This design was run with modified .lib files in place of the original ASAP7 PDK's. Gate delays, capacitances and power were changed (see the excerpt below), so these are not the results of the original ASAP7. The PDK's .lef, .gds and wire RC files are unchanged.

## config.mk

```make
export PLATFORM = asap7
export DESIGN_NAME = axi_b_resp_gen
export DESIGN_NICKNAME = d
export VERILOG_FILES = /design/src/rtl/axi_pkg.sv /design/src/rtl/fifo_sync.sv /design/src/rtl/axi_b_resp_gen.sv
export SDC_FILE = /design/constraint.sdc
export NUM_CORES = 1
export LEC_CHECK = 0
export BUFFER_PORTS_ARGS = -buffer_cell BUFx2_ASAP7_75t_R
export CAP_MARGIN = 20
export CORE_ASPECT_RATIO = 1.5
export CORE_UTILIZATION = 40
export CORNER = TC
export DETAILED_ROUTE_END_ITERATION = 8
export PLACE_DENSITY = 0.66
export SYNTH_ARGS = -nofsm -noshare
export SYNTH_HDL_FRONTEND = slang
export SYNTH_SLANG_ARGS = --single-unit
export TC_NLDM_LIB_FILES = /design/modified/asap7sc7p5t_AO_RVT_TT_nldm_211120.lib /design/modified/asap7sc7p5t_INVBUF_RVT_TT_nldm_220122.lib /design/modified/asap7sc7p5t_OA_RVT_TT_nldm_211120.lib /design/modified/asap7sc7p5t_SIMPLE_RVT_TT_nldm_211120.lib /design/modified/asap7sc7p5t_SEQ_RVT_TT_nldm_220123.lib
```

## constraint.sdc

```tcl
# times in ps, capacitances in fF
create_clock -name aclk -period 170 [get_ports aclk]
set_clock_uncertainty 10 [all_clocks]
set_input_delay 17 -clock aclk [delete_from_list [all_inputs] [get_ports aclk]]
set_output_delay 17 -clock aclk [all_outputs]
set_load 2 [all_outputs]
```

## src/rtl/axi_pkg.sv

```systemverilog
// Shared AXI types for the write-response path: response codes and the
// layout of one outstanding AW entry as queued between AW and B.
package axi_pkg;

  localparam int unsigned BRESP_WIDTH  = 2;
  localparam int unsigned AW_ID_WIDTH  = 8;
  localparam int unsigned AW_LEN_WIDTH = 8;

  typedef enum logic [BRESP_WIDTH-1:0] {
    OKAY   = 2'b00,
    EXOKAY = 2'b01,
    SLVERR = 2'b10,
    DECERR = 2'b11
  } resp_t;

  // Field order matches the packed vector the responder pushes: {id, len, err}.
  typedef struct packed {
    logic [AW_ID_WIDTH-1:0]  id;
    logic [AW_LEN_WIDTH-1:0] len;
    logic                    err;
  } aw_entry_t;

endpackage

```

## src/rtl/fifo_sync.sv

```systemverilog
// Synchronous FIFO with registered occupancy count. Pointers wrap modulo
// Depth (power of two); the count carries one extra bit so full and empty
// are distinguishable. Storage is not reset; only pointers and count are.
module fifo_sync #(
  parameter int unsigned Width = 17,
  parameter int unsigned Depth = 4
) (
  input  logic             clk,
  input  logic             rst_n,
  input  logic             push_i,
  input  logic [Width-1:0] data_i,
  input  logic             pop_i,
  output logic [Width-1:0] data_o,
  output logic             full_o,
  output logic             empty_o
);

  localparam int unsigned PtrW = (Depth > 1) ? $clog2(Depth) : 1;
  localparam int unsigned CntW = $clog2(Depth) + 1;

  logic [Width-1:0] mem [Depth];
  logic [PtrW-1:0]  wr_ptr;
  logic [PtrW-1:0]  rd_ptr;
  logic [CntW-1:0]  count;

  assign data_o  = mem[rd_ptr];
  assign full_o  = (count == CntW'(Depth));
  assign empty_o = (count == '0);

  // Entry storage: written on push, no reset needed.
  always_ff @(posedge clk) begin
    if (push_i) begin
      mem[wr_ptr] <= data_i;
    end
  end

  // Pointer and occupancy tracking; push+pop together leaves count unchanged.
  always_ff @(posedge clk or negedge rst_n) begin
    if (!rst_n) begin
      wr_ptr <= '0;
      rd_ptr <= '0;
      count  <= '0;
    end else begin
      if (push_i) begin
        wr_ptr <= wr_ptr + PtrW'(1);
      end
      if (pop_i) begin
        rd_ptr <= rd_ptr + PtrW'(1);
      end
      case ({push_i, pop_i})
        2'b10:   count <= count + CntW'(1);
        2'b01:   count <= count - CntW'(1);
        default: count <= count;
      endcase
    end
  end

endmodule

```

## src/rtl/axi_b_resp_gen.sv

```systemverilog
// AXI write-response generator for a slave port. Queues accepted AW
// requests, consumes W beats for the queue head, and returns one B per
// burst in AW order. Addresses outside [BaseAddr, BaseAddr+SizeBytes)
// answer SLVERR.
// Optional build macro AXI_B_RESP_LEN_CHECK_EN: also flags bursts whose
// wlast position disagrees with awlen as SLVERR.
module axi_b_resp_gen
  import axi_pkg::*;
#(
  parameter int unsigned          IdWidth   = 8,
  parameter int unsigned          AddrWidth = 32,
  parameter int unsigned          LenWidth  = 8,
  parameter int unsigned          AwDepth   = 4,
  parameter logic [AddrWidth-1:0] BaseAddr  = 32'h0000_0000,
  parameter logic [AddrWidth-1:0] SizeBytes = 32'h0001_0000
) (
  input  logic                 aclk,
  input  logic                 rst_n,
  input  logic                 awvalid_i,
  output logic                 awready_o,
  input  logic [IdWidth-1:0]   awid_i,
  input  logic [AddrWidth-1:0] awaddr_i,
  input  logic [LenWidth-1:0]  awlen_i,
  input  logic                 wvalid_i,
  input  logic                 wlast_i,
  output logic                 wready_o,
  output logic                 bvalid_o,
  input  logic                 bready_i,
  output logic [IdWidth-1:0]   bid_o,
  output logic [1:0]           bresp_o
);

  localparam int unsigned EntryW = IdWidth + LenWidth + 1;

  logic [EntryW-1:0]   push_data;
  logic [EntryW-1:0]   head_data;
  logic                fifo_full;
  logic                fifo_empty;
  logic                aw_hs;
  logic                w_hs;
  logic                end_hs;
  logic                burst_end;
  logic                len_err;
  logic [IdWidth-1:0]  head_id;
  logic [LenWidth-1:0] head_len;
  logic                head_err;
  logic [AddrWidth:0]  aw_diff;
  logic                aw_in_win;
  resp_t               bresp_q;

  // Window decode: the extra top bit of the difference is the borrow, i.e.
  // address below the base; otherwise the offset must be below the size.
  assign aw_diff   = {1'b0, awaddr_i} - {1'b0, BaseAddr};
  assign aw_in_win = !aw_diff[AddrWidth] && (aw_diff[AddrWidth-1:0] < SizeBytes);

  assign push_data = {awid_i, awlen_i, !aw_in_win};
  assign head_id   = head_data[EntryW-1 -: IdWidth];
  assign head_len  = head_data[1 +: LenWidth];
  assign head_err  = head_data[0];

  assign awready_o = rst_n && !fifo_full;
  assign aw_hs     = awvalid_i && awready_o;

  fifo_sync #(
    .Width (EntryW),
    .Depth (AwDepth)
  ) u_aw_fifo (
    .clk     (aclk),
    .rst_n   (rst_n),
    .push_i  (aw_hs),
    .data_i  (push_data),
    .pop_i   (end_hs),
    .data_o  (head_data),
    .full_o  (fifo_full),
    .empty_o (fifo_empty)
  );

`ifdef AXI_B_RESP_LEN_CHECK_EN
  logic [LenWidth-1:0] beat_cnt;
  logic                at_last;

  // A burst ends on wlast or on reaching beat awlen, whichever comes first;
  // any disagreement between the two marks the burst as errored.
  assign at_last   = (beat_cnt == head_len);
  assign burst_end = wlast_i || at_last;
  assign len_err   = (wlast_i != at_last);

  // Beat index within the head burst; restarts when the burst ends.
  always_ff @(posedge aclk or negedge rst_n) begin
    if (!rst_n) begin
      beat_cnt <= '0;
    end else if (w_hs) begin
      if (burst_end) begin
        beat_cnt <= '0;
      end else begin
        beat_cnt <= beat_cnt + LenWidth'(1);
      end
    end
  end
`else
  logic len_unused;

  assign burst_end  = wlast_i;
  assign len_err    = 1'b0;
  assign len_unused = ^head_len;
`endif

  // The final beat of a burst is held off while an earlier B is still
  // unaccepted, so the B register never has to hold two responses.
  assign wready_o = !fifo_empty && !(burst_end && bvalid_o && !bready_i);
  assign w_hs     = wvalid_i && wready_o;
  assign end_hs   = w_hs && burst_end;

  assign bresp_o = bresp_q;

  // B output register: loads on the ending beat (reloading back-to-back if
  // the previous B is accepted on the same edge), otherwise drops on accept.
  always_ff @(posedge aclk or negedge rst_n) begin
    if (!rst_n) begin
      bvalid_o <= 1'b0;
      bid_o    <= '0;
      bresp_q  <= OKAY;
    end else if (end_hs) begin
      bvalid_o <= 1'b1;
      bid_o    <= head_id;
      bresp_q  <= (head_err || len_err) ? SLVERR : OKAY;
    end else if (bready_i) begin
      bvalid_o <= 1'b0;
    end
  end

endmodule

```

## asap7_excerpts/config.mk

```make
# Excerpt of asap7/config.mk
# The design's config.mk overrides what is set with ?=.
export DONT_USE_CELLS          = *x1p*_ASAP7* *xp*_ASAP7*
export DONT_USE_CELLS          += SDF* ICG*
export MIN_ROUTING_LAYER       ?= M2
export MIN_CLK_ROUTING_LAYER   ?= M4
export MAX_ROUTING_LAYER       ?= M7
```

## asap7_excerpts/tech.lef

```lef
# Excerpt of asap7/lef/asap7_tech_1x_201209.lef
LAYER M1
  TYPE ROUTING ;
  DIRECTION VERTICAL ;
  PITCH 0.036 ;
  WIDTH 0.018 ;
END M1
LAYER M2
  TYPE ROUTING ;
  DIRECTION HORIZONTAL ;
  WIDTH 0.018 ;
  PITCH 0.045 0.036 ;
END M2
LAYER M3
  TYPE ROUTING ;
  DIRECTION VERTICAL ;
  PITCH 0.036 ;
  WIDTH 0.018 ;
END M3
LAYER M4
  TYPE ROUTING ;
  DIRECTION HORIZONTAL ;
  PITCH 0.048 ;
  WIDTH 0.024 ;
END M4
LAYER M5
  TYPE ROUTING ;
  DIRECTION VERTICAL ;
  PITCH 0.048 ;
  WIDTH 0.024 ;
END M5
LAYER M6
  TYPE ROUTING ;
  DIRECTION HORIZONTAL ;
  PITCH 0.064 ;
  WIDTH 0.032 ;
END M6
LAYER M7
  TYPE ROUTING ;
  DIRECTION VERTICAL ;
  PITCH 0.064 ;
  WIDTH 0.032 ;
  TYPE ROUTING ;
  DIRECTION VERTICAL ;
END M7
# Excerpt of asap7/lef/asap7sc7p5t_28_R_1x_220121a.lef
SITE asap7sc7p5t
  CLASS CORE ;
  SIZE 0.054 BY 0.270 ;
END asap7sc7p5t
```

## asap7_excerpts/setRC.tcl

```tcl
# Excerpt of asap7/setRC.tcl
# Resistance in kohm and capacitance in fF, per um of wire. Final timing uses extracted values instead.
set_layer_rc -layer M2 -resistance 4.62311E-02 -capacitance 1.84542E-01
set_layer_rc -layer M3 -resistance 3.63251E-02 -capacitance 1.53955E-01
set_layer_rc -layer M4 -resistance 2.03083E-02 -capacitance 1.89434E-01
set_layer_rc -layer M5 -resistance 1.93005E-02 -capacitance 1.71593E-01
set_layer_rc -layer M6 -resistance 1.18619E-02 -capacitance 1.76146E-01
set_layer_rc -layer M7 -resistance 1.25311E-02 -capacitance 1.47030E-01
set_wire_rc -signal -resistance 3.23151E-02 -capacitance 1.73323E-01
set_wire_rc -clock -resistance 5.13971E-02 -capacitance 1.44549E-01
```

## asap7_excerpts/modified/cells.lib

```liberty
/* modified .lib: these are not the original PDK's values */
/* Excerpt of the modified library that the flow read. Cells: for some kinds of gate, the type with
   the most total area after synthesis (run 1). It also covers part of the worst setup path after
   synthesis (run 1). Delay tables are given for some arcs of that path, cut to the rows and columns
   near its slews and loads. Of an arc's conditions, only those that set its delay on the path are
   kept. Further tables are examples, with their first few index points only. Units and nominal
   conditions, the same in each file, are given once. Other cells, attributes and tables are
   omitted. */
/* /design/modified/asap7sc7p5t_AO_RVT_TT_nldm_211120.lib (modified) */
library (asap7sc7p5t_AO_RVT_TT_nldm_211120) {
  delay_model : table_lookup;
  capacitive_load_unit (1,ff);
  leakage_power_unit : "1pW";
  time_unit : "1ps";
  voltage_unit : "1V";
  nom_voltage : 0.7;
  lu_table_template (delay_template_7x7_x1) {
    variable_1 : input_net_transition;
    variable_2 : total_output_net_capacitance;
  }
  power_lut_template (power_template_7x7_x1) {
    variable_1 : input_transition_time;
    variable_2 : total_output_net_capacitance;
  }
  cell (AO21x1_ASAP7_75t_R) {
    area : 0.08748;
    leakage_power () {
      value : 74.0131;
    }
    pin (Y) {
      direction : output;
      function : "(A1 * A2) + (B)";
      timing () {
        related_pin : "A2";
        timing_sense : positive_unate;
        timing_type : combinational;
        cell_rise (delay_template_7x7_x1) {
          index_1 ("5, 10, 20");
          index_2 ("0.72, 1.44, 2.88");
          values ( \
            "13.7791, 16.4862, 21.4084", \
            "15.0299, 17.7315, 22.6569", \
            "17.4029, 20.0947, 25.0413" \
          );
        }
      }
      internal_power () {
        related_pin : "B";
        when : "(!A1 * !A2)";
        rise_power (power_template_7x7_x1) {
          index_1 ("5, 10, 20");
          index_2 ("0.72, 1.44");
          values ( \
            "0.141501, 0.147176", \
            "0.135677, 0.141032", \
            "0.12997, 0.134484" \
          );
        }
      }
    }
    pin (A1) {
      direction : input;
      capacitance : 0.561585;
      rise_capacitance : 0.561585;
      fall_capacitance : 0.552954;
    }
    pin (A2) {
      direction : input;
      capacitance : 0.57572;
      rise_capacitance : 0.57572;
      fall_capacitance : 0.575306;
    }
    pin (B) {
      direction : input;
      capacitance : 0.576444;
      rise_capacitance : 0.570155;
      fall_capacitance : 0.576444;
    }
  }
}
/* /design/modified/asap7sc7p5t_INVBUF_RVT_TT_nldm_220122.lib (modified) */
library (asap7sc7p5t_INVBUF_RVT_TT_nldm_211120) {
  lu_table_template (delay_template_7x7_x1) {
    variable_1 : input_net_transition;
    variable_2 : total_output_net_capacitance;
  }
  cell (BUFx3_ASAP7_75t_R) {
    area : 0.08748;
    leakage_power () {
      value : 77.7617;
    }
    pin (Y) {
      direction : output;
      function : "A";
      timing () {
        related_pin : "A";
        timing_sense : positive_unate;
        timing_type : combinational;
        cell_rise (delay_template_7x7_x1) {
          index_1 ("10, 20");
          index_2 ("2.88, 5.76");
          values ( \
            "20.2832, 24.6707", \
            "23.6814, 28.0394" \
          );
        }
      }
    }
    pin (A) {
      direction : input;
      capacitance : 0.478488;
      rise_capacitance : 0.478488;
      fall_capacitance : 0.47847;
    }
  }
  cell (INVx1_ASAP7_75t_R) {
    area : 0.04374;
    leakage_power () {
      value : 31.7185;
    }
    pin (Y) {
      direction : output;
      function : "!A";
      timing () {
        related_pin : "A";
        timing_sense : negative_unate;
        timing_type : combinational;
        cell_rise (delay_template_7x7_x1) {
          index_1 ("5, 10");
          index_2 ("0.72, 1.44");
          values ( \
            "5.52572, 7.873", \
            "6.95949, 9.29272" \
          );
        }
      }
    }
    pin (A) {
      direction : input;
      capacitance : 0.564134;
      rise_capacitance : 0.564134;
      fall_capacitance : 0.563879;
    }
  }
}
/* /design/modified/asap7sc7p5t_OA_RVT_TT_nldm_211120.lib (modified) */
library (asap7sc7p5t_OA_RVT_TT_nldm_211120) {
  lu_table_template (delay_template_7x7_x1) {
    variable_1 : input_net_transition;
    variable_2 : total_output_net_capacitance;
  }
  power_lut_template (power_template_7x7_x1) {
    variable_1 : input_transition_time;
    variable_2 : total_output_net_capacitance;
  }
  cell (OA211x2_ASAP7_75t_R) {
    area : 0.11664;
    leakage_power () {
      value : 74.4696;
    }
    pin (Y) {
      direction : output;
      function : "(A1 * B * C) + (A2 * B * C)";
      timing () {
        related_pin : "A2";
        timing_sense : positive_unate;
        timing_type : combinational;
        cell_rise (delay_template_7x7_x1) {
          index_1 ("20, 40, 80");
          index_2 ("1.44, 2.88");
          values ( \
            "25.7919, 29.3772", \
            "30.6231, 34.1602", \
            "37.3011, 40.9549" \
          );
        }
      }
      internal_power () {
        related_pin : "C";
        when : "(!A1 * A2 * B)";
        rise_power (power_template_7x7_x1) {
          index_1 ("5, 10, 20");
          index_2 ("1.44, 2.88, 5.76");
          values ( \
            "0.293746, 0.303395, 0.315723", \
            "0.290669, 0.300535, 0.31371", \
            "0.288478, 0.297588, 0.30997" \
          );
        }
      }
    }
    pin (A1) {
      direction : input;
      capacitance : 0.463687;
      rise_capacitance : 0.458967;
      fall_capacitance : 0.463687;
    }
    pin (A2) {
      direction : input;
      capacitance : 0.491063;
      rise_capacitance : 0.490818;
      fall_capacitance : 0.491063;
    }
    pin (B) {
      direction : input;
      capacitance : 0.374121;
      rise_capacitance : 0.374121;
      fall_capacitance : 0.368172;
    }
    pin (C) {
      direction : input;
      capacitance : 0.384231;
      rise_capacitance : 0.384231;
      fall_capacitance : 0.376063;
    }
  }
  cell (OA21x2_ASAP7_75t_R) {
    area : 0.10206;
    pin (Y) {
      direction : output;
      function : "(A1 * B) + (A2 * B)";
      timing () {
        related_pin : "B";
        timing_sense : positive_unate;
        timing_type : combinational;
        when : "(A1 * !A2)";
        cell_rise (delay_template_7x7_x1) {
          index_1 ("5, 10, 20");
          index_2 ("1.44, 2.88");
          values ( \
            "18.7418, 21.9046", \
            "19.7315, 22.8929", \
            "21.6999, 24.8561" \
          );
        }
      }
    }
    pin (A1) {
      direction : input;
      capacitance : 0.52695;
      rise_capacitance : 0.519788;
      fall_capacitance : 0.52695;
    }
    pin (A2) {
      direction : input;
      capacitance : 0.555646;
      rise_capacitance : 0.554728;
      fall_capacitance : 0.555646;
    }
    pin (B) {
      direction : input;
      capacitance : 0.544021;
      rise_capacitance : 0.544021;
      fall_capacitance : 0.536855;
    }
  }
}
/* /design/modified/asap7sc7p5t_SIMPLE_RVT_TT_nldm_211120.lib (modified) */
library (asap7sc7p5t_SIMPLE_RVT_TT_nldm_211120) {
  lu_table_template (delay_template_7x7_x1) {
    variable_1 : input_net_transition;
    variable_2 : total_output_net_capacitance;
  }
  cell (AND3x1_ASAP7_75t_R) {
    area : 0.08748;
    leakage_power () {
      value : 56.4256;
    }
    pin (Y) {
      direction : output;
      function : "(A * B * C)";
      timing () {
        related_pin : "A";
        timing_sense : positive_unate;
        timing_type : combinational;
        cell_rise (delay_template_7x7_x1) {
          index_1 ("5, 10, 20");
          index_2 ("0.72, 1.44");
          values ( \
            "14.2371, 16.6956", \
            "15.0794, 17.5687", \
            "16.9423, 19.3601" \
          );
        }
      }
    }
    pin (A) {
      direction : input;
      capacitance : 0.471804;
      rise_capacitance : 0.471282;
      fall_capacitance : 0.471804;
    }
    pin (B) {
      direction : input;
      capacitance : 0.442412;
      rise_capacitance : 0.442412;
      fall_capacitance : 0.432881;
    }
    pin (C) {
      direction : input;
      capacitance : 0.441832;
      rise_capacitance : 0.441832;
      fall_capacitance : 0.431422;
    }
  }
  cell (NAND2x1_ASAP7_75t_R) {
    area : 0.08748;
    leakage_power () {
      value : 63.8648;
    }
    pin (Y) {
      direction : output;
      function : "(!A) + (!B)";
    }
    pin (A) {
      direction : input;
      capacitance : 0.732735;
      rise_capacitance : 0.732735;
      fall_capacitance : 0.705939;
    }
    pin (B) {
      direction : input;
      capacitance : 0.732845;
      rise_capacitance : 0.731744;
      fall_capacitance : 0.732845;
    }
  }
  cell (NAND2x2_ASAP7_75t_R) {
    area : 0.1458;
    pin (Y) {
      direction : output;
      function : "(!A) + (!B)";
      timing () {
        related_pin : "B";
        timing_sense : negative_unate;
        timing_type : combinational;
        cell_rise (delay_template_7x7_x1) {
          index_1 ("10, 20, 40, 80");
          index_2 ("1.44, 2.88, 5.76");
          values ( \
            "7.51535, 9.74236, 14.0324", \
            "9.81908, 12.3511, 16.645", \
            "13.1293, 16.5319, 21.9599", \
            "17.8321, 22.5554, 29.8639" \
          );
        }
      }
    }
    pin (A) {
      direction : input;
      capacitance : 1.42232;
      rise_capacitance : 1.42232;
      fall_capacitance : 1.36718;
    }
    pin (B) {
      direction : input;
      capacitance : 1.50924;
      rise_capacitance : 1.50822;
      fall_capacitance : 1.50924;
    }
  }
  cell (NOR2x1_ASAP7_75t_R) {
    area : 0.08748;
    leakage_power () {
      value : 59.0852;
    }
    pin (Y) {
      direction : output;
      function : "(!A * !B)";
      timing () {
        related_pin : "A";
        timing_sense : negative_unate;
        timing_type : combinational;
        cell_rise (delay_template_7x7_x1) {
          index_1 ("5, 10");
          index_2 ("0.72, 1.44, 2.88");
          values ( \
            "5.7926, 7.54369, 10.9934", \
            "6.73104, 8.49596, 11.9636" \
          );
        }
      }
    }
    pin (A) {
      direction : input;
      capacitance : 0.941278;
      rise_capacitance : 0.905918;
      fall_capacitance : 0.941278;
    }
    pin (B) {
      direction : input;
      capacitance : 0.956149;
      rise_capacitance : 0.956149;
      fall_capacitance : 0.953827;
    }
  }
  cell (OR3x1_ASAP7_75t_R) {
    area : 0.08748;
    leakage_power () {
      value : 82.9807;
    }
    pin (Y) {
      direction : output;
      function : "(A) + (B) + (C)";
      timing () {
        related_pin : "A";
        timing_sense : positive_unate;
        timing_type : combinational;
        cell_rise (delay_template_7x7_x1) {
          index_1 ("5, 10, 20");
          index_2 ("0.72, 1.44");
          values ( \
            "8.64806, 10.6372", \
            "9.73726, 11.7227", \
            "11.606, 13.5962" \
          );
        }
      }
    }
    pin (A) {
      direction : input;
      capacitance : 0.579679;
      rise_capacitance : 0.579679;
      fall_capacitance : 0.577624;
    }
    pin (B) {
      direction : input;
      capacitance : 0.542001;
      rise_capacitance : 0.530908;
      fall_capacitance : 0.542001;
    }
    pin (C) {
      direction : input;
      capacitance : 0.542281;
      rise_capacitance : 0.530154;
      fall_capacitance : 0.542281;
    }
  }
  cell (TIEHIx1_ASAP7_75t_R) {
    area : 0.04374;
    leakage_power () {
      value : 0.455953;
    }
    pin (H) {
      direction : output;
      function : "1";
    }
  }
  cell (XNOR2x2_ASAP7_75t_R) {
    area : 0.16038;
    leakage_power () {
      value : 193.96;
    }
    pin (Y) {
      direction : output;
      function : "(A * B) + (!A * !B)";
      timing () {
        related_pin : "A";
        timing_sense : positive_unate;
        timing_type : combinational;
        when : "B";
        cell_rise (delay_template_7x7_x1) {
          index_1 ("5, 10");
          index_2 ("1.44, 2.88, 5.76");
          values ( \
            "13.8533, 16.1913, 20.2063", \
            "14.5838, 16.9214, 20.9372" \
          );
        }
      }
    }
    pin (A) {
      direction : input;
      capacitance : 0.787851;
      rise_capacitance : 0.784398;
      fall_capacitance : 0.787851;
    }
    pin (B) {
      direction : input;
      capacitance : 0.761682;
      rise_capacitance : 0.761682;
      fall_capacitance : 0.676974;
    }
  }
}
/* /design/modified/asap7sc7p5t_SEQ_RVT_TT_nldm_220123.lib (modified) */
library (asap7sc7p5t_SEQ_RVT_TT_nldm_220123) {
  lu_table_template (delay_template_7x7) {
    variable_1 : input_net_transition;
    variable_2 : total_output_net_capacitance;
  }
  power_lut_template (passive_power_template_7x1) {
    variable_1 : input_transition_time;
  }
  cell (DFFASRHQNx1_ASAP7_75t_R) {
    area : 0.37908;
    pin (QN) {
      direction : output;
      function : "IQN";
      timing () {
        related_pin : "CLK";
        timing_sense : non_unate;
        timing_type : rising_edge;
        cell_fall (delay_template_7x7) {
          index_1 ("5, 10");
          index_2 ("2.88, 5.76, 11.52");
          values ( \
            "58.478, 70.1614, 88.9662", \
            "59.9825, 71.6658, 90.4748" \
          );
        }
      }
    }
    pin (CLK) {
      direction : input;
      capacitance : 0.388835;
      rise_capacitance : 0.388835;
      fall_capacitance : 0.387321;
    }
    pin (D) {
      direction : input;
      capacitance : 0.47181;
      rise_capacitance : 0.47181;
      fall_capacitance : 0.469354;
    }
    pin (RESETN) {
      direction : input;
      capacitance : 0.621424;
      rise_capacitance : 0.621424;
      fall_capacitance : 0.619352;
    }
    pin (SETN) {
      direction : input;
      capacitance : 0.906738;
      rise_capacitance : 0.904882;
      fall_capacitance : 0.906738;
    }
    ff (IQN,IQNN) {
      clear : "!SETN";
      clocked_on : "CLK";
      next_state : "!D";
      preset : "!RESETN";
    }
  }
  cell (DFFHQNx1_ASAP7_75t_R) {
    area : 0.2916;
    leakage_power () {
      value : 117.166;
    }
    pin (QN) {
      direction : output;
      function : "IQN";
    }
    pin (CLK) {
      direction : input;
      capacitance : 0.398778;
      rise_capacitance : 0.398552;
      fall_capacitance : 0.398778;
      internal_power () {
        when : "(!D * !QN)";
        fall_power (passive_power_template_7x1) {
          index_1 ("5, 10");
          values ( \
            "0.625482, 0.621741" \
          );
        }
      }
    }
    pin (D) {
      direction : input;
      capacitance : 0.46941;
      rise_capacitance : 0.46941;
      fall_capacitance : 0.466793;
    }
    ff (IQN,IQNN) {
      clocked_on : "CLK";
      next_state : "!D";
    }
  }
}
```

(results with the modified .lib)
Cells and area after synthesis (run 1), for the excerpt's cell types
Cells by type: DFFHQNx1 (number 36, area 10.498 µm²); DFFASRHQNx1 (number 17, area 6.444 µm²); AO21x1 (number 35, area 3.062 µm²); OA211x2 (number 23, area 2.683 µm²); AND3x1 (number 25, area 2.187 µm²); INVx1 (number 46, area 2.012 µm²); NAND2x1 (number 23, area 2.012 µm²); OA21x2 (number 16, area 1.633 µm²); XNOR2x2 (number 6, area 0.962 µm²); OR3x1 (number 10, area 0.875 µm²); NOR2x1 (number 9, area 0.787 µm²); BUFx3 (number 6, area 0.525 µm²); NAND2x2 (number 2, area 0.292 µm²); TIEHIx1 (number 1, area 0.044 µm²); other types (13) (number 28, area 2.931 µm²); all cells (number 283, area 36.946 µm²).

Worst setup path after synthesis (run 1), arc by arc
No wires, ideal clock.

Path type: register -> register. Launch clock arrival: 0.0 ps.

Arc by arc: DFFASRHQNx1 (arc CLK to QN, edge in and out rise to fall, slew at the input 0.0 ps, fanout 5, load capacitance 3.74 fF, arc delay 60.5 ps, arrival at the output 60.5 ps); NAND2x2 (arc B to Y, edge in and out fall to rise, slew at the input 38.0 ps, fanout 9, load capacitance 5.07 fF, arc delay 20.1 ps, arrival at the output 80.6 ps); OA211x2 (arc A2 to Y, edge in and out rise to rise, slew at the input 24.4 ps, fanout 2, load capacitance 1.21 fF, arc delay 26.3 ps, arrival at the output 106.9 ps); BUFx3 (arc A to Y, edge in and out rise to rise, slew at the input 11.6 ps, fanout 10, load capacitance 4.84 fF, arc delay 23.8 ps, arrival at the output 130.7 ps); AO21x1 (arc A2 to Y, edge in and out rise to rise, slew at the input 19.2 ps, fanout 1, load capacitance 0.54 fF, arc delay 16.5 ps, arrival at the output 147.3 ps); OA21x2 (arc B to Y, edge in and out rise to rise, slew at the input 8.1 ps, fanout 1, load capacitance 0.47 fF, arc delay 17.2 ps, arrival at the output 164.5 ps).

Data arrival time: 164.5 ps. Required time: 146.3 ps. Slack: -18.2 ps.

(results with the modified .lib)
==> results.md, run 1 <==
- The H-tree was split into 2 levels.
- The final reports fail on negative setup slack.
- The post-route fraction of the period consumed by the critical path is 1.34.
- The final weighted congestion of routability-driven global placement is roughly 0.55.
- The synthesized netlist occupies a cell area of 36.9 µm².
- The die covers between 100 and 150 µm².
- The clock slew seen by the registers of the worst setup and hold paths is between 20 and 30 ps.
- The clock reaches the later pin of the worst-skew pair after 59 ps.
- The share of total power dissipated in sequential elements is 0.336.
- The floorplan step set the die height to about 14 µm.
- The most common cell in the synthesized netlist is INVx1_ASAP7_75t_R.
- Synthesis handed over a netlist of between 200 and 300 instances.
- In this run the cell area measured after placement is approximately 44 µm².
- 0 antenna diodes ended up in the layout.
- The share of power burned in the clock network is 0.124.
- The detailed router finished its first iteration with 47 violations.
- The number of placed cells counting well taps is 436.
- The share of total power dissipated in combinational logic is 0.540.
- The largest total area in the synthesized netlist belongs to DFFHQNx1_ASAP7_75t_R.
- Measured against its own limit, the worst slew margin works out to 0.780.
- The peak supply drop is 13.5 mV.
- The count of state elements after synthesis is between 50 and 60.
- For this run, the detailed router's first-pass iteration total came to 4.
- The region available for standard cell placement spans around 90 µm².
- Among all stages on the critical path, the largest delay is contributed by DFFASRHQNx1_ASAP7_75t_R.
- Clock tree synthesis inserted a total of 5 buffers.
- The total grt overflow is 0.
- The kind of cell with the highest combined delay on the critical path is flip-flops.
- The tree is rooted in a BUFx4_ASAP7_75t_R.
- In the routed layout, each cell is associated on average with a via count of roughly 5.8.
- The peak fanout along the critical path is 2.
- The final count of hold timing violations is 0.
- In the final layout, the share of cells above drive strength 1 is 0.441.
- STA classifies the critical path endpoint as an output port.
- For this run, the slowest stage of the critical path takes approximately 61 ps.
- The cell area power density is 48300 mW/mm².
- The number of buffer and inverter stages on the critical path is 3.
- The number of max-slew violations in the final report came to 0.
- For this configuration, the core starts out at a cell density of 0.409.
- The final instance area is ~50 µm².
- The maximum number of pins on one net before global-route repair is 30.
- The fraction of synthesis flops using an asynchronous set or reset pin is 0.321.
- The number of distinct library cells after synthesis is 27.
- In this run the count of I/O pins placed on the die edge is 67.
- STA classifies the critical path startpoint as a flip-flop.
- The number of max-capacitance violations reported is 0.
- The post-route non-filler standard cell count is around 490.
- The area share of the largest cell type after synthesis is 0.284.
- The overall die width is between 9 and 10 µm.
- The tightest hold path in the finished design has a slack of 0.899 ps.
- The via count of the first global-routing pass is ~2700.
- The sink count of the clock tree is 53.
- The run finished, with violations left.
- For the worst setup path, the data required time is ~140 ps.
- The routed layout has approximately 2900 vias.
- The cell internal power dissipation is about 1.8 mW.
- Once detail routing completed, the nets flagged for antenna violations numbered 0.
- The standard-cell row count is 43.
- After detailed routing, the number of remaining DRC violations is 0.
- The final-report setup violation count is 57.
- The switching share of power is 0.242.
- TritonCTS built the clock tree.
- The most common flop cell mapped by yosys is DFFHQNx1_ASAP7_75t_R.
- For this run, the number of Yosys warnings is 1.
- The count of nets after finishing is around 460.
- The static leakage is approximately 22 nW.
- The synthesized area per cell is approximately 0.13 µm².
- The half-perimeter wire length after placement is 524 µm.
- The first-pass GRT wire length is approximately 1200 µm.
- The share of the core filled with cells in the final layout is 0.559.
- The startpoint-to-endpoint class of the critical path is flip-flop to output port.
- From synthesis to final layout, the design area changed by 36.6%.
- Yosys attributes the largest share of cell area to DFFHQNx1_ASAP7_75t_R 28%, DFFASRHQNx1_ASAP7_75t_R 17%, AO21x1_ASAP7_75t_R 8.3%.
- Counting instances in the post-synthesis netlist gives the leading cell types as 46 x INVx1_ASAP7_75t_R, 36 x DFFHQNx1_ASAP7_75t_R, 35 x AO21x1_ASAP7_75t_R.
- The signal on the critical path passes through NAND2x2 > BUFx6f > BUFx6f > OA21x2 > BUFx6f.
- Setup repair after global routing could not meet its margin everywhere.
- No sink is reached through more buffers than the 2 on the longest clock path.
- The cell that appears most often on the critical path is BUFx6f_ASAP7_75t_R.
- The number of port buffers is around 40.
- The post-synthesis sequential area ratio is 0.459.
- After routing, the total negative slack on setup checks comes to -1662 ps.
- The wire length per cell after detailed routing is around 1.6 µm.
- STA puts the critical path data arrival time at 201 ps.
- The switching power is between 500 and 600 µW.
- The actual transition at the worst max-transition pin is roughly 70 ps.
- For this run, the total global-route usage over all layers was measured as 0.0697.
- Across all setup checks in the final design, the least slack found is -57.8 ps.
- The total wire length is just under 800 µm.
- The fmax is about 4400 MHz.
- Subtracting the final worst setup slack from the clock period gives roughly 230 ps.
- The worst hold path belongs to the class input pin to flip-flop.
## worst paths after layout
path / start / to / slack [ps] / cells after the start
setup / recovery: u_aw_fifo.count[0] / awready_o / -58 / 5
hold / removal: awaddr_i[16] / u_aw_fifo.mem[1][0] / 0.9 / 4
setup reg to reg: u_aw_fifo.count[0] / u_aw_fifo.mem[3][0] / -39 / 5
hold reg to reg: u_aw_fifo.mem[2][10] / u_aw_fifo.mem[2][10] / 42 / 2
max in group asynchronous: rst_n / bid_o[0] / 123 / 4
min in group asynchronous: rst_n / u_aw_fifo.count[1] / 4 / 4
## worst register-to-register path: stages, from the launching register on
cell,delay [ps]
DFFASRHQNx1_ASAP7_75t_R,61
NAND2x2_ASAP7_75t_R,10
BUFx3_ASAP7_75t_R,20
OA211x2_ASAP7_75t_R,37
NAND2x1_ASAP7_75t_R,33
OA21x2_ASAP7_75t_R,27
## flip-flops by register name, summed over array words and instances, names as in the netlist
| name | cells |
|---|---|
| u_aw_fifo.count | 3 |
| bid_o | 8 |
| bvalid_o | 1 |
| u_aw_fifo.rd_ptr | 2 |
| u_aw_fifo.mem | 36 |
| bresp_o | 1 |
| u_aw_fifo.wr_ptr | 2 |
## placed cells by master (no fill, tap or decap), drive strengths merged, types with 2 or more instances in the layout
master     netlist  layout
DFFASRHQN       17      17
NOR2             9       9
AND3            25      25
BUF             17     121
OR4              5       5
TIEHI            1      17
OA21            16      16
INV             46      47
NAND2           25      27
OR2              2       2
DFFHQN          36      36
AO21            38      38
XNOR2            6       6
OR3             10      10
OA211           23      23
AND2             2       2
## per-stage QoR
stage	setup slack, ps	power, mW
floorplan	-17.9	1.71
global placement	-16.8	1.92
global route	-63.7	2.51
finish	-57.8	2.44
detailed placement	-18.7	1.92
CTS	-59.0	2.36
## area by class of cell
type | instances | area, µm²
repair buffers | 114 | 10.7
inverters | 46 | 2.01
clock buffers | 7 | 1.02
clock inverters | 1 | 0.0875
multi-input cells | 167 | 16.4
fillers | 518 | 39.8
flip-flops and latches | 53 | 16.9
well taps | 86 | 2.51
tie cells | 18 | 0.787
## power by group through the flow
stage / logic (mW) / clock network [mW] / registers, mW
2_1_floorplan: 0.876 / 0 / 0.833
3_3_place_gp: 1.08 / 0 / 0.839
3_5_place_dp: 1.08 / 0 / 0.841
4_1_cts: 1.23 / 0.305 / 0.820
5_1_grt: 1.36 / 0.316 / 0.829
6_report: 1.32 / 0.303 / 0.819
## repair_timing
action / 4_1_cts / 5_1_grt
gates cloned: 4 / 1
pin swaps: 12 / 11
setup buffers: 11 / 11
gates resized for setup: 32 / 3
setup endpoints to repair: 64 / 65
hold buffers: 20 / 2
endpoints found under the hold margin: 50 / 2
## routing by layer
metal / wire length (µm) / GRT usage / vias to the layer above
M3: 414 / 0.154 / 139
M6: 0 / 0 / 0
M2: 266 / 0.136 / 1516
M1: - / - / 1165
M4: 47 / 0.0167 / 42
M5: 40 / 0.0308 / 2
M7: 0 / 0 / -
## logic make-up (layout without fill, tap and decap cells)
kind of cell	count (synthesis)	after routing	synth area share
simple gates	80	82	0.196
compound gates	79	79	0.214
buf+inv	63	168	0.103
xor+xnor	6	6	0.0260
flops	53	53	0.459
other cells	2	18	0.00237
Note: power is estimated with default switching activity, not from simulation.
==> inputs of run 2 (changes only) <==
CORE_UTILIZATION = 49   (was 40)
PLACE_DENSITY = 0.77   (was 0.66)
(results with the modified .lib)
==> results.md, run 2 (synthesis results as in run 1) <==
- The number of max-slew violations in the final report is 0.
- The clock latency at the later pin of the worst-skew pair is 59 ps.
- Of the cells placed in the final design, the portion with a size suffix greater than 1 is 0.465.
- In this run the number of H-tree levels came out at 2.
- Once routing completed, OpenROAD measured the worst setup slack at -60.6 ps.
- The overall die width is between 9 and 10 µm.
- In this design, the stage delay of the slowest critical-path cell is between 60 and 70 ps.
- In the global route stage, overall resource usage came out at 0.0859.
- The TritonCTS clock tree is built.
- Counting stages on the worst path, the most repeated cell is BUFx6f_ASAP7_75t_R.
- Leaving out fill and tap cells, the most frequent cells in the layout are 70 x BUFx2_ASAP7_75t_R, 47 x BUFx3_ASAP7_75t_R, 46 x INVx1_ASAP7_75t_R, 36 x DFFHQNx1_ASAP7_75t_R, 35 x AO21x1_ASAP7_75t_R.
- The peak supply drop is slightly above 9 mV.
- The final period demand of the worst path is roughly 230 ps.
- The post-route non-filler standard cell count is ~500.
- The clock tree root driver cell is BUFx2_ASAP7_75t_R.
- CTS saw 53 sinks.
- The final reports fail on negative setup slack.
- The initialized floorplan defines 39 standard-cell rows.
- The detail route stage leaves a number of antenna-violating nets equal to 0.
- Timing would allow up to 4340 MHz.
- The number of flip-flops in the largest register is 36.
- Counting the fill cells in the layout gives just under 400.
- OpenSTA, run right after detailed placement, puts the worst setup slack at -21.1 ps.
- The actual transition at the worst max-transition pin is approximately 54 ps.
- The number of max-capacitance violations reported is 0.
- The via count of the first global-routing pass is approximately 2900.
- 0 antenna diodes ended up in the layout.
- The number of primary I/O pins is 67.
- The static leakage is between 20 and 25 nW.
- For this run, the detailed router's first-pass iteration total came to 3.
- Dividing total power by cell area gives a power density of 46100 mW/mm².
- For flop-to-flop paths, the worst setup slack is -55 ps.
- Once placement finished, the instance area stood at roughly 44 µm².
- The kind of path behind the tightest hold check is input pin to asynchronous set/reset pin.
- The first-pass GRT wire length is 1250 µm.
- After floorplanning, the core was sized to cover ~74 µm².
- The worst relative slew slack is 0.833.
- The signal on the critical path passes through NAND2x2 > BUFx6f > BUFx6f > OA21x2 > BUFx6f.
- The half-perimeter wire length after placement is between 500 and 600 µm.
- After detailed routing, the number of remaining DRC violations is 0.
- Routability-driven placement finished with a final weighted congestion of around 0.53.
- Ranked by flip-flop count, first place goes to u_aw_fifo.mem.
- Total power for the finished layout comes to 2.34 mW.
- The kind of start point of the critical path is a flip-flop.
- Setup repair after global routing could not meet its margin everywhere.
- The combined area of the multi-input logic cells is ~16 µm².
- The post-detailed-route via-to-cell ratio is slightly below 6.
- The flow ran to the end, but the final reports show violations.
- The longest clock path from root to sink contains 2 buffers.
- The total wire length is 745 µm.
- STA classifies the critical path endpoint as an output port.
- Data arrives at the worst endpoint at approximately 200 ps.
- The starting density of the core is 0.500.
- Clock-pin slew was measured on the worst setup and hold paths at about 47 ps.
- Entering global routing, the biggest net connects 30 pins.
- The number of port buffers is roughly 40.
- In the finished design, the share of the clock period the worst path needs comes to 1.36.
- The sequential cell area in the final layout is between 15 and 20 µm².
- The library cell used most frequently in the layout, excluding fill and tap cells, is BUFx2_ASAP7_75t_R.
- The worst path required time is 143 ps.
- The area growth from synthesis to final layout is 37.6%.
- The peak fanout along the critical path is 2.
- The total overflow left after global routing is 0.
- After detailed routing, the average wire length per cell comes to 1.48 µm.
- After the last flow step, the layout net total stands at roughly 480.
- The vertical die dimension is about 13 µm.
- The final-report setup violation count is between 60 and 70.
- The startpoint-to-endpoint class of the critical path is flip-flop to output port.
- The die footprint is ~110 µm².
- With fillers left out, the area of the finished cells amounts to slightly above 50 µm².
- The via total after detailed routing is between 2000 and 3000.
- The number of CTS-inserted buffers is 5.
- The number of placed cells counting well taps is 430.
- The cell with the biggest individual delay on the critical path is DFFASRHQNx1_ASAP7_75t_R.
- At the end of the flow the core is filled with cells to 0.688.
- The largest registers in the layout are u_aw_fifo.mem x36, bid_o x8, u_aw_fifo.count x3.
- The final count of hold timing violations was 0.
- The starting DRC count in detailed routing is just over 50.
## run 2: cell count changes in the layout (fill, tap and decap cells not counted), sizes merged
| cell | before | now |
|---|---|---|
| NAND2 | 27 | 26 |
| BUF | 121 | 138 |
| INV | 47 | 49 |
## run 2: cell type report
| type | count | share of cell area |
|---|---|---|
| inverters | 46 | 0.0396 |
| clock buffers | 5 | 0.00717 |
| clock inverters | 3 | 0.00545 |
| repair buffers | 133 | 0.234 |
| tie cells | 18 | 0.0155 |
| well taps | 78 | 0.0447 |
| flip-flops and latches | 53 | 0.333 |
| multi-input cells | 166 | 0.320 |
## run 2: report_power, final
| part | internal, mW | switching [mW] | total [mW] |
|---|---|---|---|
| clock | 0.0673 | 0.109 | 0.177 |
| combinational | 0.948 | 0.403 | 1.35 |
| sequential | 0.734 | 0.0813 | 0.815 |
## run 2: path summary, 6_finish.rpt
| path | from | endpoint | depth (start not counted) |
|---|---|---|---|
| worst min register to register | u_aw_fifo.mem[2][12] | u_aw_fifo.mem[2][12] | 2 |
| worst min-delay path | rst_n | u_aw_fifo.wr_ptr[1] | 5 |
| worst max-delay path | u_aw_fifo.count[1] | awready_o | 5 |
| worst max register to register | u_aw_fifo.count[0] | u_aw_fifo.mem[3][0] | 7 |
| min in group aclk | wlast_i | u_aw_fifo.count[2] | 5 |
| max in group asynchronous | rst_n | bvalid_o | 6 |
## run 2: per-stage QoR
stage / hold WS, ps / TNS, ps
after floorplan: -11.4 / -594
after CTS: 0.255 / -2291
after detailed placement: 21.4 / -643
after global routing: 1.52 / -2976
after global placement: 21.1 / -486
final: 5.42 / -2595
## run 2: worst max-delay path: cells and delay by family (launching register included)
family	cells	cell delay (ps)
AND/OR/NAND/NOR	1	9
buffers and inverters	3	51
flip-flops	1	64
AO/OA/AOI/OAI	1	20
## run 2: layer usage
layer  part of all wire  wire [µm]  track usage  vias to the layer above
M2                 0.32        238        0.169                     1504
M1                    -          -            -                     1200
M5                0.052         39       0.0376                        0
M3                 0.53        395        0.188                      162
M6                    0          0            0                        0
M7                    0          0            0                        -
M4                0.095         71       0.0220                       38
## run 2: repair_timing
item                                   in CTS  in global routing
endpoints found under the hold margin      57                  1
setup buffers                              17                  9
gates cloned                                3                  0
gates resized for setup                    30                  3
pin swaps                                   6                  6
hold buffers                               35                  1
setup endpoints to repair                  64                 65
==> inputs of run 3 (changes only) <==
CAP_MARGIN = 15   (was 20)
CORE_UTILIZATION = 50   (was 49)
PLACE_DENSITY = 0.76   (was 0.77)
clock period = 260 ps   (was 170 ps; I/O delays follow)
(results with the modified .lib)
==> results.md, run 3 (synthesis results as in run 1) <==
- The number of cells on the worst reg-to-reg path is 5.
- The run finished with clean final reports.
- Power spread over the standard cell area amounts to 29200 mW/mm².
- Leaving out fill and tap cells, the most frequent cell in the layout is BUFx2_ASAP7_75t_R.
- The slowest stage of the critical path belongs to the cell BUFx3_ASAP7_75t_R.
- In the global route stage, M2 resource usage came out at 0.151.
- The worst path required time is approximately 220 ps.
- The total wire length is 649 µm.
- The instance count along the most critical hold path is 5.
- The repair_antennas step left the layout with diodes totalling 0.
- The number of primary I/O pins is 67.
- The analysis attributes to cell leakage a power of between 15 and 20 nW.
- The vertical die dimension is 12.5 µm.
- The count of nets after finishing is 413.
- The cell seen most often among critical-path stages is BUFx2_ASAP7_75t_R.
- At the worst endpoint, the arrival time is 201 ps.
- The worst-case hold slack is about 4.8 ps.
- The number of max-slew violations in the final report is 0.
- The final period demand of the worst path is 237 ps.
- Entering global routing, the biggest net connects 30 pins.
- TritonCTS built the clock tree.
- The total design power is 1.28 mW.
- The layout has around 400 filler cells.
- The total track usage is 0.0760.
- For this run the aggregate overflow at the end of global routing stands at 0.
- Setup violations remaining at the end of the flow were counted as 0.
- The region available for standard cell placement spans roughly 71 µm².
- The most utilized layer in the global route result is M3.
- The register with the most flip-flops in the layout has 36 of them.
- The worst relative slew slack is 0.741.
- The global routing usage on M4 is 0.0142.
- The post-detailed-route DRC marker count is 0.
- In the layout the commonest cells are 69 x BUFx2_ASAP7_75t_R, 46 x INVx1_ASAP7_75t_R, 36 x DFFHQNx1_ASAP7_75t_R, 35 x AO21x1_ASAP7_75t_R, 25 x AND3x1_ASAP7_75t_R.
- The detail route stage leaves a number of antenna-violating nets equal to 0.
- Row generation in the floorplan step produced 38 rows.
- The starting DRC count in detailed routing is between 60 and 70.
- The worst-case hold path end point is bvalid_o.
- The startpoint-to-endpoint class of the critical path is input pin to output port.
- The via total after detailed routing is approximately 2600.
- The kind of path behind the tightest hold check is input pin to flip-flop.
- The tree is rooted in a BUFx2_ASAP7_75t_R.
- Clock latency on the worst-skew pair, taken at its later pin, is about 58 ps.
- After routing, the total negative slack on setup checks comes to 0 ps.
- Across the run, the number of max-cap violations was 0.
- Setup repair after global routing left no endpoint under its margin.
- The critical path's largest stage delay is between 30 and 40 ps.
- The final weighted congestion of routability-driven global placement is between 0.5 and 0.6.
- The via count of the first global-routing pass came to between 2000 and 3000.
- The post-detailed-route via-to-cell ratio is 5.93.
- The number of port buffers is around 40.
- In the final layout, the share of cells above drive strength 1 is 0.369.
- Counting every sink on the clock net gives 53.
- From left edge to right edge, the die measures approximately 9 µm.
- The maximum clock path buffer count is 2.
- More flip-flops sit in one register than any other, and that register is u_aw_fifo.mem.
- After clock tree synthesis, the clock-pin slew on the worst setup and hold paths is approximately 43 ps.
- For this run, the top clock speed supported by timing is between 4000 and 5000 MHz.
- The capturing element type of the critical path is an output port.
- Detailed placement ended at an HPWL of ~470 µm.
- The endpoint of the worst register-to-register path is u_aw_fifo.mem[3][13].
- The first global-routing pass estimated 1090 µm of wire.
- The M3 track demand over resource is 0.167.
- The worst setup path is launched from an input pin.
- The flop-to-flop setup slack is between 30 and 40 ps.
- The origin of the worst min-delay path is bready_i.
- The die footprint is between 100 and 150 µm².
- The first-pass iteration count of the detailed router is 3.
- The peak fanout along the critical path is 15.
- The largest registers in the layout are u_aw_fifo.mem x36, bid_o x8, u_aw_fifo.count x3.
- The actual transition at the worst max-transition pin is around 83 ps.
- The final count of hold timing violations was 0.
- Gates resized during post-CTS repair numbered 0.
- The number of CTS-inserted buffers is 5.
- After detailed routing, the average wire length per cell comes to between 1 and 1.5 µm.
- The critical path goes through BUFx2 > BUFx2 > BUFx2 > BUFx2 > BUFx2 > BUFx3 > OA21x2 > BUFx2.
- The area growth from synthesis to final layout is 18.7%.
- The H-tree depth reported by CTS is 2.
- The peak supply drop is roughly 5.5 mV.
- Of the available clock period, the critical path in the final layout requires 0.911.
- The reg-to-reg critical path startpoint is u_aw_fifo.count[1].
- The initial utilization of the core area, before any placement, comes to 0.517.
-- run 3: layout make-up --
class                      instances  area (µm²)  share of cell area
sequential                        53        16.9               0.386
multi-input combinational        165        16.1               0.368
timing repair buffer              70        5.19               0.118
tap                               76        2.22              0.0505
inverter                          46        2.01              0.0459
tie                               18       0.787              0.0180
clock buffer                       5       0.365             0.00831
clock inverter                     3       0.204             0.00466
-- run 3: worst max path at each step --
stage                     slack [ps]                   end                from  cells after the start
after floorplan                   72   u_aw_fifo.mem[2][0]  u_aw_fifo.count[1]                      5
after global placement            49  u_aw_fifo.mem[3][10]  u_aw_fifo.count[1]                      5
after detailed placement          46  u_aw_fifo.mem[3][13]  u_aw_fifo.count[1]                      5
after CTS                         22             awready_o               rst_n                      8
after global routing              18             awready_o               rst_n                      8
final                             23             awready_o               rst_n                      8
-- run 3: worst max-delay path, delay by kind of cell --
| kind | cells | cell delay (ps) |
|---|---|---|
| compound gates | 1 | 21 |
| buf+inv | 7 | 153 |
-- run 3: repair_timing --
item / 4_1_cts / 5_1_grt
hold buffers: 23 / 0
setup buffers: 0 / 0
hold endpoints to repair: 54 / 0
-- run 3: report_power, final --
group	total, mW	switching [mW]	internal [mW]	leakage [nW]
Combinational	0.628	0.222	0.406	11.2
Sequential	0.543	0.0625	0.480	5.76
Clock	0.108	0.0675	0.0401	0.256
Total	1.28	0.352	0.926	17.3
-- run 3: stage by stage --
step | setup slack [ps] | cell area [µm²] | util | instances
after floorplan | 71.8 | 37.6 | - | 299
after global placement | 48.5 | 41.6 | 0.582 | 405
after detailed placement | 45.6 | 41.6 | 0.582 | 405
after CTS | 22.5 | 43.8 | 0.613 | 436
after global routing | 17.8 | 43.8 | 0.613 | 436
final | 23.0 | 43.8 | 0.613 | 436
-- run 3: metal layers --
metal  part of all wire  routed length (µm)  vias up
M7                    0                   0        -
M6                    0                   0        0
M5                0.049                  32        0
M4                0.059                  38       35
M3                 0.53                 343      100
M2                 0.36                 235     1381
M1                    -                   -     1071
